File: src/rtl/seg_scan_4.sv
// Four-digit multiplexed 7-segment scanner. Each slot is blanked for a few cycles, then shows one digit.
// All pins are registered and follow the internal state one cycle later. Build with SEG_SCAN_LEADING_ZERO_BLANK_EN to suppress leading zeros.
module seg_scan_4 #(
    parameter int SCAN_DIV     = 50000,
    parameter int BLANK_CYCLES = 16
) (
    input  logic        clk,
    input  logic        reset,
    input  logic [15:0] digits,
    input  logic        load,
    output logic [3:0]  an,
    output logic [6:0]  seg,
    output logic [1:0]  digit_sel,
    output logic        frame_tick
);

    localparam int CW = (SCAN_DIV > 1) ? $clog2(SCAN_DIV) : 1;
    localparam logic [CW-1:0] LAST    = CW'(SCAN_DIV - 1);
    localparam logic [CW-1:0] BLANK_N = CW'(BLANK_CYCLES);

    typedef enum logic {BLANK, SHOW} state_t;

    state_t        state_q, state_d;
    logic [15:0]   shadow_q;
    logic [CW-1:0] cnt_q, cnt_d;
    logic [1:0]    idx_q, idx_d;
    logic          wrap_q, wrap_d;
    logic [3:0]    an_d;
    logic [6:0]    seg_d;
    logic [3:0]    cur_dig;
    logic [3:0]    hide;

    function automatic logic [6:0] decode(input logic [3:0] d);
        case (d)
            4'd0:    decode = 7'h40;
            4'd1:    decode = 7'h79;
            4'd2:    decode = 7'h24;
            4'd3:    decode = 7'h30;
            4'd4:    decode = 7'h19;
            4'd5:    decode = 7'h12;
            4'd6:    decode = 7'h02;
            4'd7:    decode = 7'h78;
            4'd8:    decode = 7'h00;
            4'd9:    decode = 7'h10;
            default: decode = 7'h3F;
        endcase
    endfunction

    assign cur_dig = shadow_q[{idx_q, 2'b00} +: 4];

`ifdef SEG_SCAN_LEADING_ZERO_BLANK_EN
    // A digit is hidden only when it and every digit above it are zero; digit 0 is never hidden.
    always_comb begin
        hide    = 4'b0000;
        hide[3] = (shadow_q[15:12] == 4'd0);
        hide[2] = hide[3] && (shadow_q[11:8] == 4'd0);
        hide[1] = hide[2] && (shadow_q[7:4] == 4'd0);
    end
`else
    assign hide = 4'b0000;
`endif

    always_comb begin
        cnt_d   = cnt_q + CW'(1);
        idx_d   = idx_q;
        wrap_d  = 1'b0;
        an_d    = 4'b1111;
        seg_d   = 7'h7F;
        if (cnt_q == LAST) begin
            cnt_d  = '0;
            idx_d  = idx_q + 2'd1;
            wrap_d = (idx_q == 2'd3);
        end
        state_d = (cnt_d < BLANK_N) ? BLANK : SHOW;
        if (state_q == SHOW && !hide[idx_q]) begin
            an_d  = ~(4'b0001 << idx_q);
            seg_d = decode(cur_dig);
        end
    end

    always_ff @(posedge clk or negedge reset) begin
        if (!reset) begin
            state_q    <= BLANK;
            shadow_q   <= '0;
            cnt_q      <= '0;
            idx_q      <= 2'd0;
            wrap_q     <= 1'b0;
            an         <= 4'b1111;
            seg        <= 7'h7F;
            digit_sel  <= 2'd0;
            frame_tick <= 1'b0;
        end else begin
            state_q    <= state_d;
            cnt_q      <= cnt_d;
            idx_q      <= idx_d;
            wrap_q     <= wrap_d;
            if (load)
                shadow_q <= digits;
            an         <= an_d;
            seg        <= seg_d;
            digit_sel  <= idx_q;
            // wrap_q marks the first cycle at index 0; delaying it aligns the pulse with digit_sel.
            frame_tick <= wrap_q;
        end
    end

endmodule

File: config.mk
export PLATFORM = ihp-sg13g2
export DESIGN_NAME = seg_scan_4
export DESIGN_NICKNAME = d
export VERILOG_FILES = /design/src/rtl/seg_scan_4.sv
export SDC_FILE = /design/constraint.sdc
export NUM_CORES = 1
export LEC_CHECK = 0
export BUFFER_PORTS_ARGS = -buffer_cell sg13g2_buf_2
export CORE_ASPECT_RATIO = 0.5
export CORE_MARGIN = 30
export CORE_UTILIZATION = 50
export DETAILED_ROUTE_END_ITERATION = 6
export HOLD_SLACK_MARGIN = 0.1
export PLACE_DENSITY = 0.76
export SKIP_CTS_REPAIR_TIMING = 1
export SLEW_MARGIN = 10
export SYNTH_ARGS = -nofsm -noshare
export SYNTH_HDL_FRONTEND = slang
export SYNTH_SLANG_ARGS = --single-unit
export TNS_END_PERCENT = 30
File: constraint.sdc
create_clock -name clk -period 1.2 [get_ports clk]
set_clock_uncertainty 0.15 [all_clocks]
set_input_delay 0.12 -clock clk [delete_from_list [all_inputs] [get_ports clk]]
set_output_delay 0.12 -clock clk [all_outputs]
set_load 0.02 [all_outputs]
==> results.sh, run 1 <==
export IMPL_ant_nets=0
export IMPL_routedWlPerCell_um=25.4
export IMPL_power_mw=3.24
export IMPL_finalHoldViolCount=0
export IMPL_dp_hpwl_um=4980
export IMPL_powerDensity_nw_per_um2=651
export IMPL_worstHoldPathType="register to register"
export IMPL_area_growth_pct=23.9
export IMPL_post_route_period_util=0.989
export IMPL_nets=289
export IMPL_cap_violations=0
export IMPL_synth_seq_cells=50
export IMPL_synth_common_cells="dfrbpq_1, inv_1, mux2_1, nor2_1, xnor2_1"
export IMPL_synthMostInstantiatedCell="dfrbpq_1"
export IMPL_gp_congestion=0.487
export IMPL_grt_total_usage=0.0378
export IMPL_rsz0062_at_grt="true"
export IMPL_outcome="finished clean"
export IMPL_grt_pass1_vias=1480
export IMPL_cp_arrival_ps=1150
export IMPL_cp_cell_sequence="nand4_1 -> buf_2 -> nor4_2 -> nand2_1 -> nand3b_1 -> o21ai_1"
export IMPL_synthesis_nets=200
export IMPL_tapCellCount=0
export IMPL_num_rows=16
export IMPL_core_area_um2=7640
export IMPL_syn_inst=181
export IMPL_syn_area_um2=4020
export IMPL_critPathMaxFanout=3
export IMPL_antenna_found_initial=0
export IMPL_cp_required_ps=1160
export IMPL_crit_cells=6
export IMPL_die_h_um=123
export IMPL_synth_top_area_frac=0.610
export IMPL_io_buffers=32
export IMPL_die_area_um2=23000
export IMPL_fin_area_um2=4980
export IMPL_slew_limit_headroom=0.910
export IMPL_yosysUniqueCellTypes=30
export IMPL_synth_area_leaders="dfrbpq_1, mux2_1, xnor2_1"
export IMPL_vias_per_cell=5.65
export IMPL_yosysTopAreaCell="dfrbpq_1"
export IMPL_pin_count=33
export IMPL_drc=0
export IMPL_ys_seq_area_frac=0.610
export IMPL_tritoncts="done"
export IMPL_grt_pass1_wl_um=9710
export IMPL_fp_dieW_um=187
export IMPL_cts_sinks=50
export IMPL_drv_fanout=0
export IMPL_grt_max_degree=9
export IMPL_start_kind="register"
export IMPL_routed_wl_um=6970
export IMPL_first_iter_violations=80
export IMPL_initial_core_util=0.526
export IMPL_overflow=0
export IMPL_fmax_mhz=843
export IMPL_slowest_stage="dfrbpq_1"
export IMPL_clk_insertion_delay_late_ps=230
export IMPL_path_delay_family="simple AND/OR/NAND/NOR gates"
export IMPL_drive_gt1_frac=0.226
export IMPL_fill_cells=346
export IMPL_vias=1549
export IMPL_syn_avg_cell_area_um2=22.2
export IMPL_ir_drop_uv=19100
export IMPL_dr_pass1_iters=4
export IMPL_cts_buffers_inserted=9
export IMPL_synth_warnings=1
export IMPL_end_kind="register"
export IMPL_whs_path_depth=1
export IMPL_root_buffer="buf_4"
export IMPL_finalSetupViolations=0
export IMPL_cts_htree_levels=3
export IMPL_insertedDiodeCount=0
export IMPL_clock_path_buffers=2
export IMPL_synth_ff_type="dfrbpq_1"
export IMPL_tightest_slew_ps=225
export IMPL_path_buf_inv=1
export IMPL_clkTransAtPathRegs_ps=50
export IMPL_p_leak_nw=205
export IMPL_crit_type="register to register"
export IMPL_r2r_cells=6
export IMPL_drv_slew=0
export IMPL_dpl_cell_area_um2=4440
export IMPL_period_needed_ps=1190
export IMPL_max_stage_delay_ps=210
-- cell type report --
type | instances | area [µm²] | share of cell area
inverters | 17 | 92.5 | 0.0186
repair buffers | 85 | 871 | 0.175
multi-input cells | 107 | 1400 | 0.281
clock buffers | 9 | 131 | 0.0262
flip-flops and latches | 50 | 2450 | 0.493
clock inverters | 6 | 32.7 | 0.00656
-- cells in the final DEF (no fill, tap or decap), types with 6 or more instances in the layout --
master / count
dfrbpq_1: 49
nand2_1: 9
mux2_1: 16
nor2_1: 8
xor2_1: 6
buf_2: 41
and3_1: 6
inv_1: 23
xnor2_1: 11
dlygate4sd3_1: 18
buf_1: 25
nand3_1: 6
o21ai_1: 7
buf_4: 9
-- sequential cells by signal, indices dropped and copies added, names as in the netlist --
signal	cells
cnt_q	16
shadow_q	16
seg	7
an	4
digit_sel	2
idx_q	2
frame_tick	1
state_q	1
wrap_q	1
-- power by group --
| group | total, mW | internal, mW | switching, mW |
|---|---|---|---|
| Clock | 0.635 | 0.291 | 0.344 |
| Combinational | 0.270 | 0.148 | 0.122 |
| Sequential | 2.34 | 2.31 | 0.0281 |
| Total | 3.24 | 2.75 | 0.494 |
-- per-layer routing --
layer | vias up | routed length, µm | track usage
Metal5 | - | 21 | 0
Metal1 | 838 | - | -
Metal3 | 38 | 2520 | 0.0527
Metal2 | 671 | 4240 | 0.103
Metal4 | 2 | 198 | 0
-- through the flow --
step	instances	setup slack (ps)	hold WS, ps	setup TNS [ps]	util
after CTS	252	-33.9	-85.4	-278	0.603
after global placement	237	19.2	34.7	0	0.582
final	274	13.2	152	0	0.652
after floorplan	181	-14.0	33.6	-14.0	-
after detailed placement	237	-21.9	40.5	-128	0.582
after global routing	274	-59.8	158	-303	0.652
-- worst paths after layout --
check | to | slack [ps] | from
worst max-delay path | cnt_q[15] | 10 | cnt_q[6]
worst min-delay path | cnt_q[10] | 150 | cnt_q[10]
worst max register to register | cnt_q[15] | 10 | cnt_q[6]
worst min register to register | cnt_q[10] | 150 | cnt_q[10]
max in group asynchronous | seg[2] | 170 | reset
min in group asynchronous | shadow_q[3] | 370 | reset
-- kinds of logic after synthesis --
| group | after synthesis | synth area share |
|---|---|---|
| and+or+nand+nor | 58 | 0.142 |
| DFF | 50 | 0.610 |
| buffers and inverters | 24 | 0.0479 |
| muxes | 20 | 0.110 |
| xor gates and xnor gates | 17 | 0.0615 |
| AOI/OAI and AO/OA | 12 | 0.0285 |
(Power assumes the default switching activity.)
==> inputs of run 2 (changes only) <==
--- a/config.mk
+++ b/config.mk
@@ -12,6 +12,7 @@
 export DETAILED_ROUTE_END_ITERATION = 6
 export HOLD_SLACK_MARGIN = 0.1
 export PLACE_DENSITY = 0.76
+export RECOVER_POWER = 100
 export SKIP_CTS_REPAIR_TIMING = 1
 export SLEW_MARGIN = 10
 export SYNTH_ARGS = -nofsm -noshare
==> run 2 against run 1 <==
Compared with the run above:
- fmax unchanged
- non-clock buffer count is the same
- sequential share of layout area barely moved
- final area is essentially flat
- wire length barely moved
- total power about the same
- via count decreased by 0.26%
- worst setup slack unchanged
- critical endpoint unchanged
- largest cell class unchanged
==> results.sh, run 2 (same netlist as run 1, synthesis figures left out) <==
export IMPL_outcome="finished clean"
export IMPL_vias=1545
export IMPL_crit_type="register to register"
export IMPL_dr_pass1_iters=4
export IMPL_cp_required_ps=1160
export IMPL_cap_violations=0
export IMPL_path_buf_inv=1
export IMPL_powerDensity_nw_per_um2=652
export IMPL_start_kind="register"
export IMPL_wl_metal2_um=4240
export IMPL_insertedDiodeCount=0
export IMPL_drv_slew=0
export IMPL_path_delay_family="simple AND/OR/NAND/NOR gates"
export IMPL_ant_nets=0
export IMPL_r2r_cells=6
export IMPL_finalSetupViolations=0
export IMPL_r2r_slack_ps=10
export IMPL_root_buffer="buf_4"
export IMPL_p_leak_nw=205
export IMPL_antenna_found_initial=0
export IMPL_multiInputGateArea_um2=1400
export IMPL_cts_buffers_inserted=9
export IMPL_nets=289
export IMPL_num_rows=16
export IMPL_pin_count=33
export IMPL_stdcell_count=274
export IMPL_clock_path_buffers=2
export IMPL_grt_max_degree=9
export IMPL_drive_gt1_frac=0.223
export IMPL_area_growth_pct=23.9
export IMPL_cts_sinks=50
export IMPL_dp_hpwl_um=4980
export IMPL_rr_startpoint="cnt_q[6]"
export IMPL_ir_drop_uv=19100
export IMPL_vias_per_cell=5.64
export IMPL_clkTransAtPathRegs_ps=50
export IMPL_fill_cells=346
export IMPL_worstReg2RegEnd="cnt_q[15]"
export IMPL_worstHoldPathType="register to register"
export IMPL_die_area_um2=23000
export IMPL_period_needed_ps=1190
export IMPL_dpl_cell_area_um2=4440
export IMPL_top_regs="cnt_q: 16 flops, shadow_q: 16 flops, seg: 7 flops"
export IMPL_clk_insertion_delay_late_ps=230
export IMPL_fp_dieW_um=187
export IMPL_whs_path_depth=1
export IMPL_hold_start="cnt_q[10]"
export IMPL_setup_tns_final_ps=0
export IMPL_regArea_um2=2450
export IMPL_grt_total_usage=0.0378
export IMPL_worstHoldEndpoint="cnt_q[10]"
export IMPL_wl_metal3_um=2510
export IMPL_io_buffers=32
export IMPL_die_h_um=123
export IMPL_post_route_period_util=0.989
export IMPL_overflow=0
export IMPL_gp_congestion=0.487
export IMPL_fin_area_um2=4980
export IMPL_drc=0
export IMPL_tightest_slew_ps=225
export IMPL_cp_cell_sequence="nand4_1 -> buf_2 -> nor4_2 -> nand2_1 -> nand3b_1 -> o21ai_1"
export IMPL_end_kind="register"
export IMPL_slew_limit_headroom=0.910
export IMPL_final_util=0.652
export IMPL_critPathMaxFanout=3
export IMPL_cp_arrival_ps=1150
export IMPL_drv_fanout=0
export IMPL_tritoncts="done"
export IMPL_fmax_mhz=843
export IMPL_core_area_um2=7640
export IMPL_initial_core_util=0.526
export IMPL_final_cell_mix="dfrbpq_1, buf_2, buf_1"
export IMPL_rsz0062_at_grt="true"
export IMPL_placedCellCount=237
export IMPL_power_mw=3.24
export IMPL_wl_metal4_um=198
export IMPL_routed_wl_um=6970
export IMPL_cts_htree_levels=3
export IMPL_routedWlPerCell_um=25.4
export IMPL_first_iter_violations=82
export IMPL_grt_pass1_vias=1480
export IMPL_grt_pass1_wl_um=9710
export IMPL_final_common_cell="dfrbpq_1"
export IMPL_max_stage_delay_ps=210
export IMPL_tapCellCount=0
export IMPL_slowest_stage="dfrbpq_1"
export IMPL_finalHoldViolCount=0
## run 2: cell count changes in the layout (fill, tap and decap cells not counted)
cell | before | now
buf_1 | 25 | 26
buf_2 | 41 | 40
## run 2: cell type report
class	count	area share
clock buffer	9	0.0263
inverter	17	0.0186
clock inverter	6	0.00656
sequential	50	0.493
timing repair buffer	85	0.175
multi-input combinational	107	0.281
## run 2: through the flow
stage / setup WS [ps] / hold WS [ps]
6_report: 13.2 / 152
2_1_floorplan: -14.0 / 33.6
3_3_place_gp: 19.2 / 34.7
3_5_place_dp: -21.9 / 40.5
5_1_grt: -59.8 / 158
4_1_cts: -33.9 / -85.4
## run 2: where the power goes
part | switching (mW) | total (mW) | internal [mW]
clock network | 0.344 | 0.636 | 0.291
logic | 0.122 | 0.269 | 0.147
registers | 0.0281 | 2.34 | 2.31
## run 2: per-layer routing
layer | global-route usage | part of all wire | vias up
Metal1 | - | - | 838
Metal2 | 0.103 | 0.61 | 667
Metal3 | 0.0527 | 0.36 | 38
Metal4 | 0 | 0.028 | 2
Metal5 | 0 | 0.0030 | -
## run 2: worst max path at each step
stage	startpoint	end	slack [ps]	depth (start not counted)
CTS	cnt_q[11]	cnt_q[9]	-30	5
global placement	idx_q[1]	seg[0]	20	4
finish	cnt_q[6]	cnt_q[15]	10	6
detailed placement	cnt_q[11]	cnt_q[6]	-20	5
floorplan	cnt_q[0]	idx_q[1]	-10	6
global route	cnt_q[6]	cnt_q[15]	-60	6
==> inputs of run 3 (changes only) <==
--- a/config.mk
+++ b/config.mk
@@ -9,10 +9,10 @@
 export CORE_ASPECT_RATIO = 0.5
 export CORE_MARGIN = 30
 export CORE_UTILIZATION = 50
+export CTS_BUF_LIST = sg13g2_buf_16
 export DETAILED_ROUTE_END_ITERATION = 6
 export HOLD_SLACK_MARGIN = 0.1
 export PLACE_DENSITY = 0.76
-export RECOVER_POWER = 100
 export SKIP_CTS_REPAIR_TIMING = 1
 export SLEW_MARGIN = 10
 export SYNTH_ARGS = -nofsm -noshare
==> constraint.sdc (replaced) <==
create_clock -name clk -period 1.2 [get_ports clk]
set_clock_uncertainty 0.15 [all_clocks]
set_input_delay 0.12 -clock clk [delete_from_list [all_inputs] [get_ports clk]]
set_output_delay 0.12 -clock clk [all_outputs]
set_load 0.005 [all_outputs]
==> run 3 against run 2 <==
Compared with the run above:
- clock power increased to 2.5 times the previous value
- wire length grew 5.5%
- combinational power shrank 5%
- count of clock-buffer cells in the layout did not move
- via count grew 2.5%
- cell count unchanged
- flip-flop and latch count stayed put
- the run now ends with negative setup slack unresolved
==> results.sh, run 3 (same netlist as run 1, synthesis figures left out) <==
export IMPL_grt_total_usage=0.0407
export IMPL_overflow=0
export IMPL_crit_type="register to register"
export IMPL_num_rows=16
export IMPL_regArea_um2=2450
export IMPL_pin_count=33
export IMPL_cap_violations=0
export IMPL_insertedDiodeCount=0
export IMPL_fmax_mhz=829
export IMPL_path_delay_family="flip-flops"
export IMPL_ir_drop_uv=6630
export IMPL_initial_core_util=0.526
export IMPL_antenna_found_initial=0
export IMPL_top_regs="cnt_q: 16 flops, shadow_q: 16 flops, seg: 7 flops"
export IMPL_rsz0062_at_grt="true"
export IMPL_worstHoldPathType="register to register"
export IMPL_grt_max_degree=9
export IMPL_cts_htree_levels=3
export IMPL_ant_nets=0
export IMPL_routedWlPerCell_um=26.8
export IMPL_p_leak_nw=198
export IMPL_critPathMaxFanout=5
export IMPL_area_growth_pct=30.9
export IMPL_drive_gt1_frac=0.223
export IMPL_slowest_stage="dfrbpq_2"
export IMPL_die_h_um=123
export IMPL_fp_dieW_um=187
export IMPL_drv_slew=0
export IMPL_drv_fanout=0
export IMPL_post_route_period_util=1.01
export IMPL_gp_congestion=0.487
export IMPL_finalHoldViolCount=0
export IMPL_path_buf_inv=2
export IMPL_power_mw=4.19
export IMPL_tightest_slew_ps=232
export IMPL_powerDensity_nw_per_um2=798
export IMPL_wl_metal4_um=239
export IMPL_vias_per_cell=5.78
export IMPL_fill_cells=312
export IMPL_grt_pass1_vias=1475
export IMPL_drc=0
export IMPL_die_area_um2=23000
export IMPL_dp_hpwl_um=4980
export IMPL_cp_required_ps=1070
export IMPL_end_kind="register"
export IMPL_cp_arrival_ps=1080
export IMPL_clk_insertion_delay_late_ps=160
export IMPL_period_needed_ps=1210
export IMPL_nets=289
export IMPL_wl_metal3_um=2610
export IMPL_crit_path_frequent_cell="buf_1"
export IMPL_cts_sinks=50
export IMPL_io_buffers=32
export IMPL_multiInputGateArea_um2=1390
export IMPL_core_area_um2=7640
export IMPL_slew_limit_headroom=0.908
export IMPL_final_common_cell="dfrbpq_1"
export IMPL_tapCellCount=0
export IMPL_pre_cts_slack_ps=-21.9
export IMPL_outcome="finished, violations left"
export IMPL_setup_tns_final_ps=-6.35
export IMPL_first_iter_violations=76
export IMPL_max_stage_delay_ps=230
export IMPL_tritoncts="done"
export IMPL_routed_wl_um=7350
export IMPL_wl_metal2_um=4500
export IMPL_clkTransAtPathRegs_ps=20
export IMPL_start_kind="register"
export IMPL_dr_pass1_iters=4
export IMPL_clock_path_buffers=2
export IMPL_finalSetupViolations=1
export IMPL_grt_pass1_wl_um=10200
export IMPL_vias=1583
export IMPL_cp_cell_sequence="buf_1 -> mux4_1 -> buf_1 -> nand2_1 -> o21ai_1 -> a221oi_1"
export IMPL_fin_ws_ps=-6.35
export IMPL_cts_buffers_inserted=9
export IMPL_final_cell_mix="dfrbpq_1, buf_2, buf_1"
export IMPL_failed_checks="negative setup slack"
export IMPL_root_buffer="buf_16"
-- run 3: area by class of cell --
class | instances | share of cell area
inverter | 17 | 0.0176
timing repair buffer | 85 | 0.167
sequential | 50 | 0.467
clock buffer | 9 | 0.0777
clock inverter | 6 | 0.00622
multi-input combinational | 107 | 0.264
-- run 3: power by group --
group	switching (mW)	internal (mW)	total, mW
sequential	0.0308	2.32	2.35
clock	0.483	1.10	1.59
combinational	0.105	0.150	0.255
total	0.619	3.58	4.19
-- run 3: worst register-to-register path, delay by kind of cell (launching register included) --
family                 cells  stage delay (ps)
buffers and inverters      2              240
DFF                        1              230
muxes                      1              220
AOI/OAI and AO/OA          2              180
and+or+nand+nor            1               50
-- run 3: worst paths after layout --
kind                               start           to  slack, ps  depth (start not counted)
worst max-delay path            idx_q[1]       seg[3]         -6                          6
worst min-delay path              wrap_q   frame_tick         40                          0
max in group asynchronous          reset       seg[2]        110                          4
min in group asynchronous          reset  shadow_q[3]        440                          2
worst min register to register    wrap_q   frame_tick         40                          0
worst max register to register  idx_q[1]       seg[3]         -6                          6
-- run 3: per-stage QoR --
step	instances	utilization	area, µm²	hold WS [ps]
6_report	274	0.688	5250	42.0
5_1_grt	274	0.688	5250	46.0
4_1_cts	252	0.639	4880	-16.8
3_5_place_dp	237	0.582	4440	40.5
3_3_place_gp	237	0.582	4440	34.7
2_1_floorplan	181	-	4020	33.6
-- run 3: routing by layer --
metal	global-route usage	share of wire
Metal5	0	0.00027
Metal2	0.113	0.61
Metal3	0.0550	0.36
Metal4	0.00113	0.033
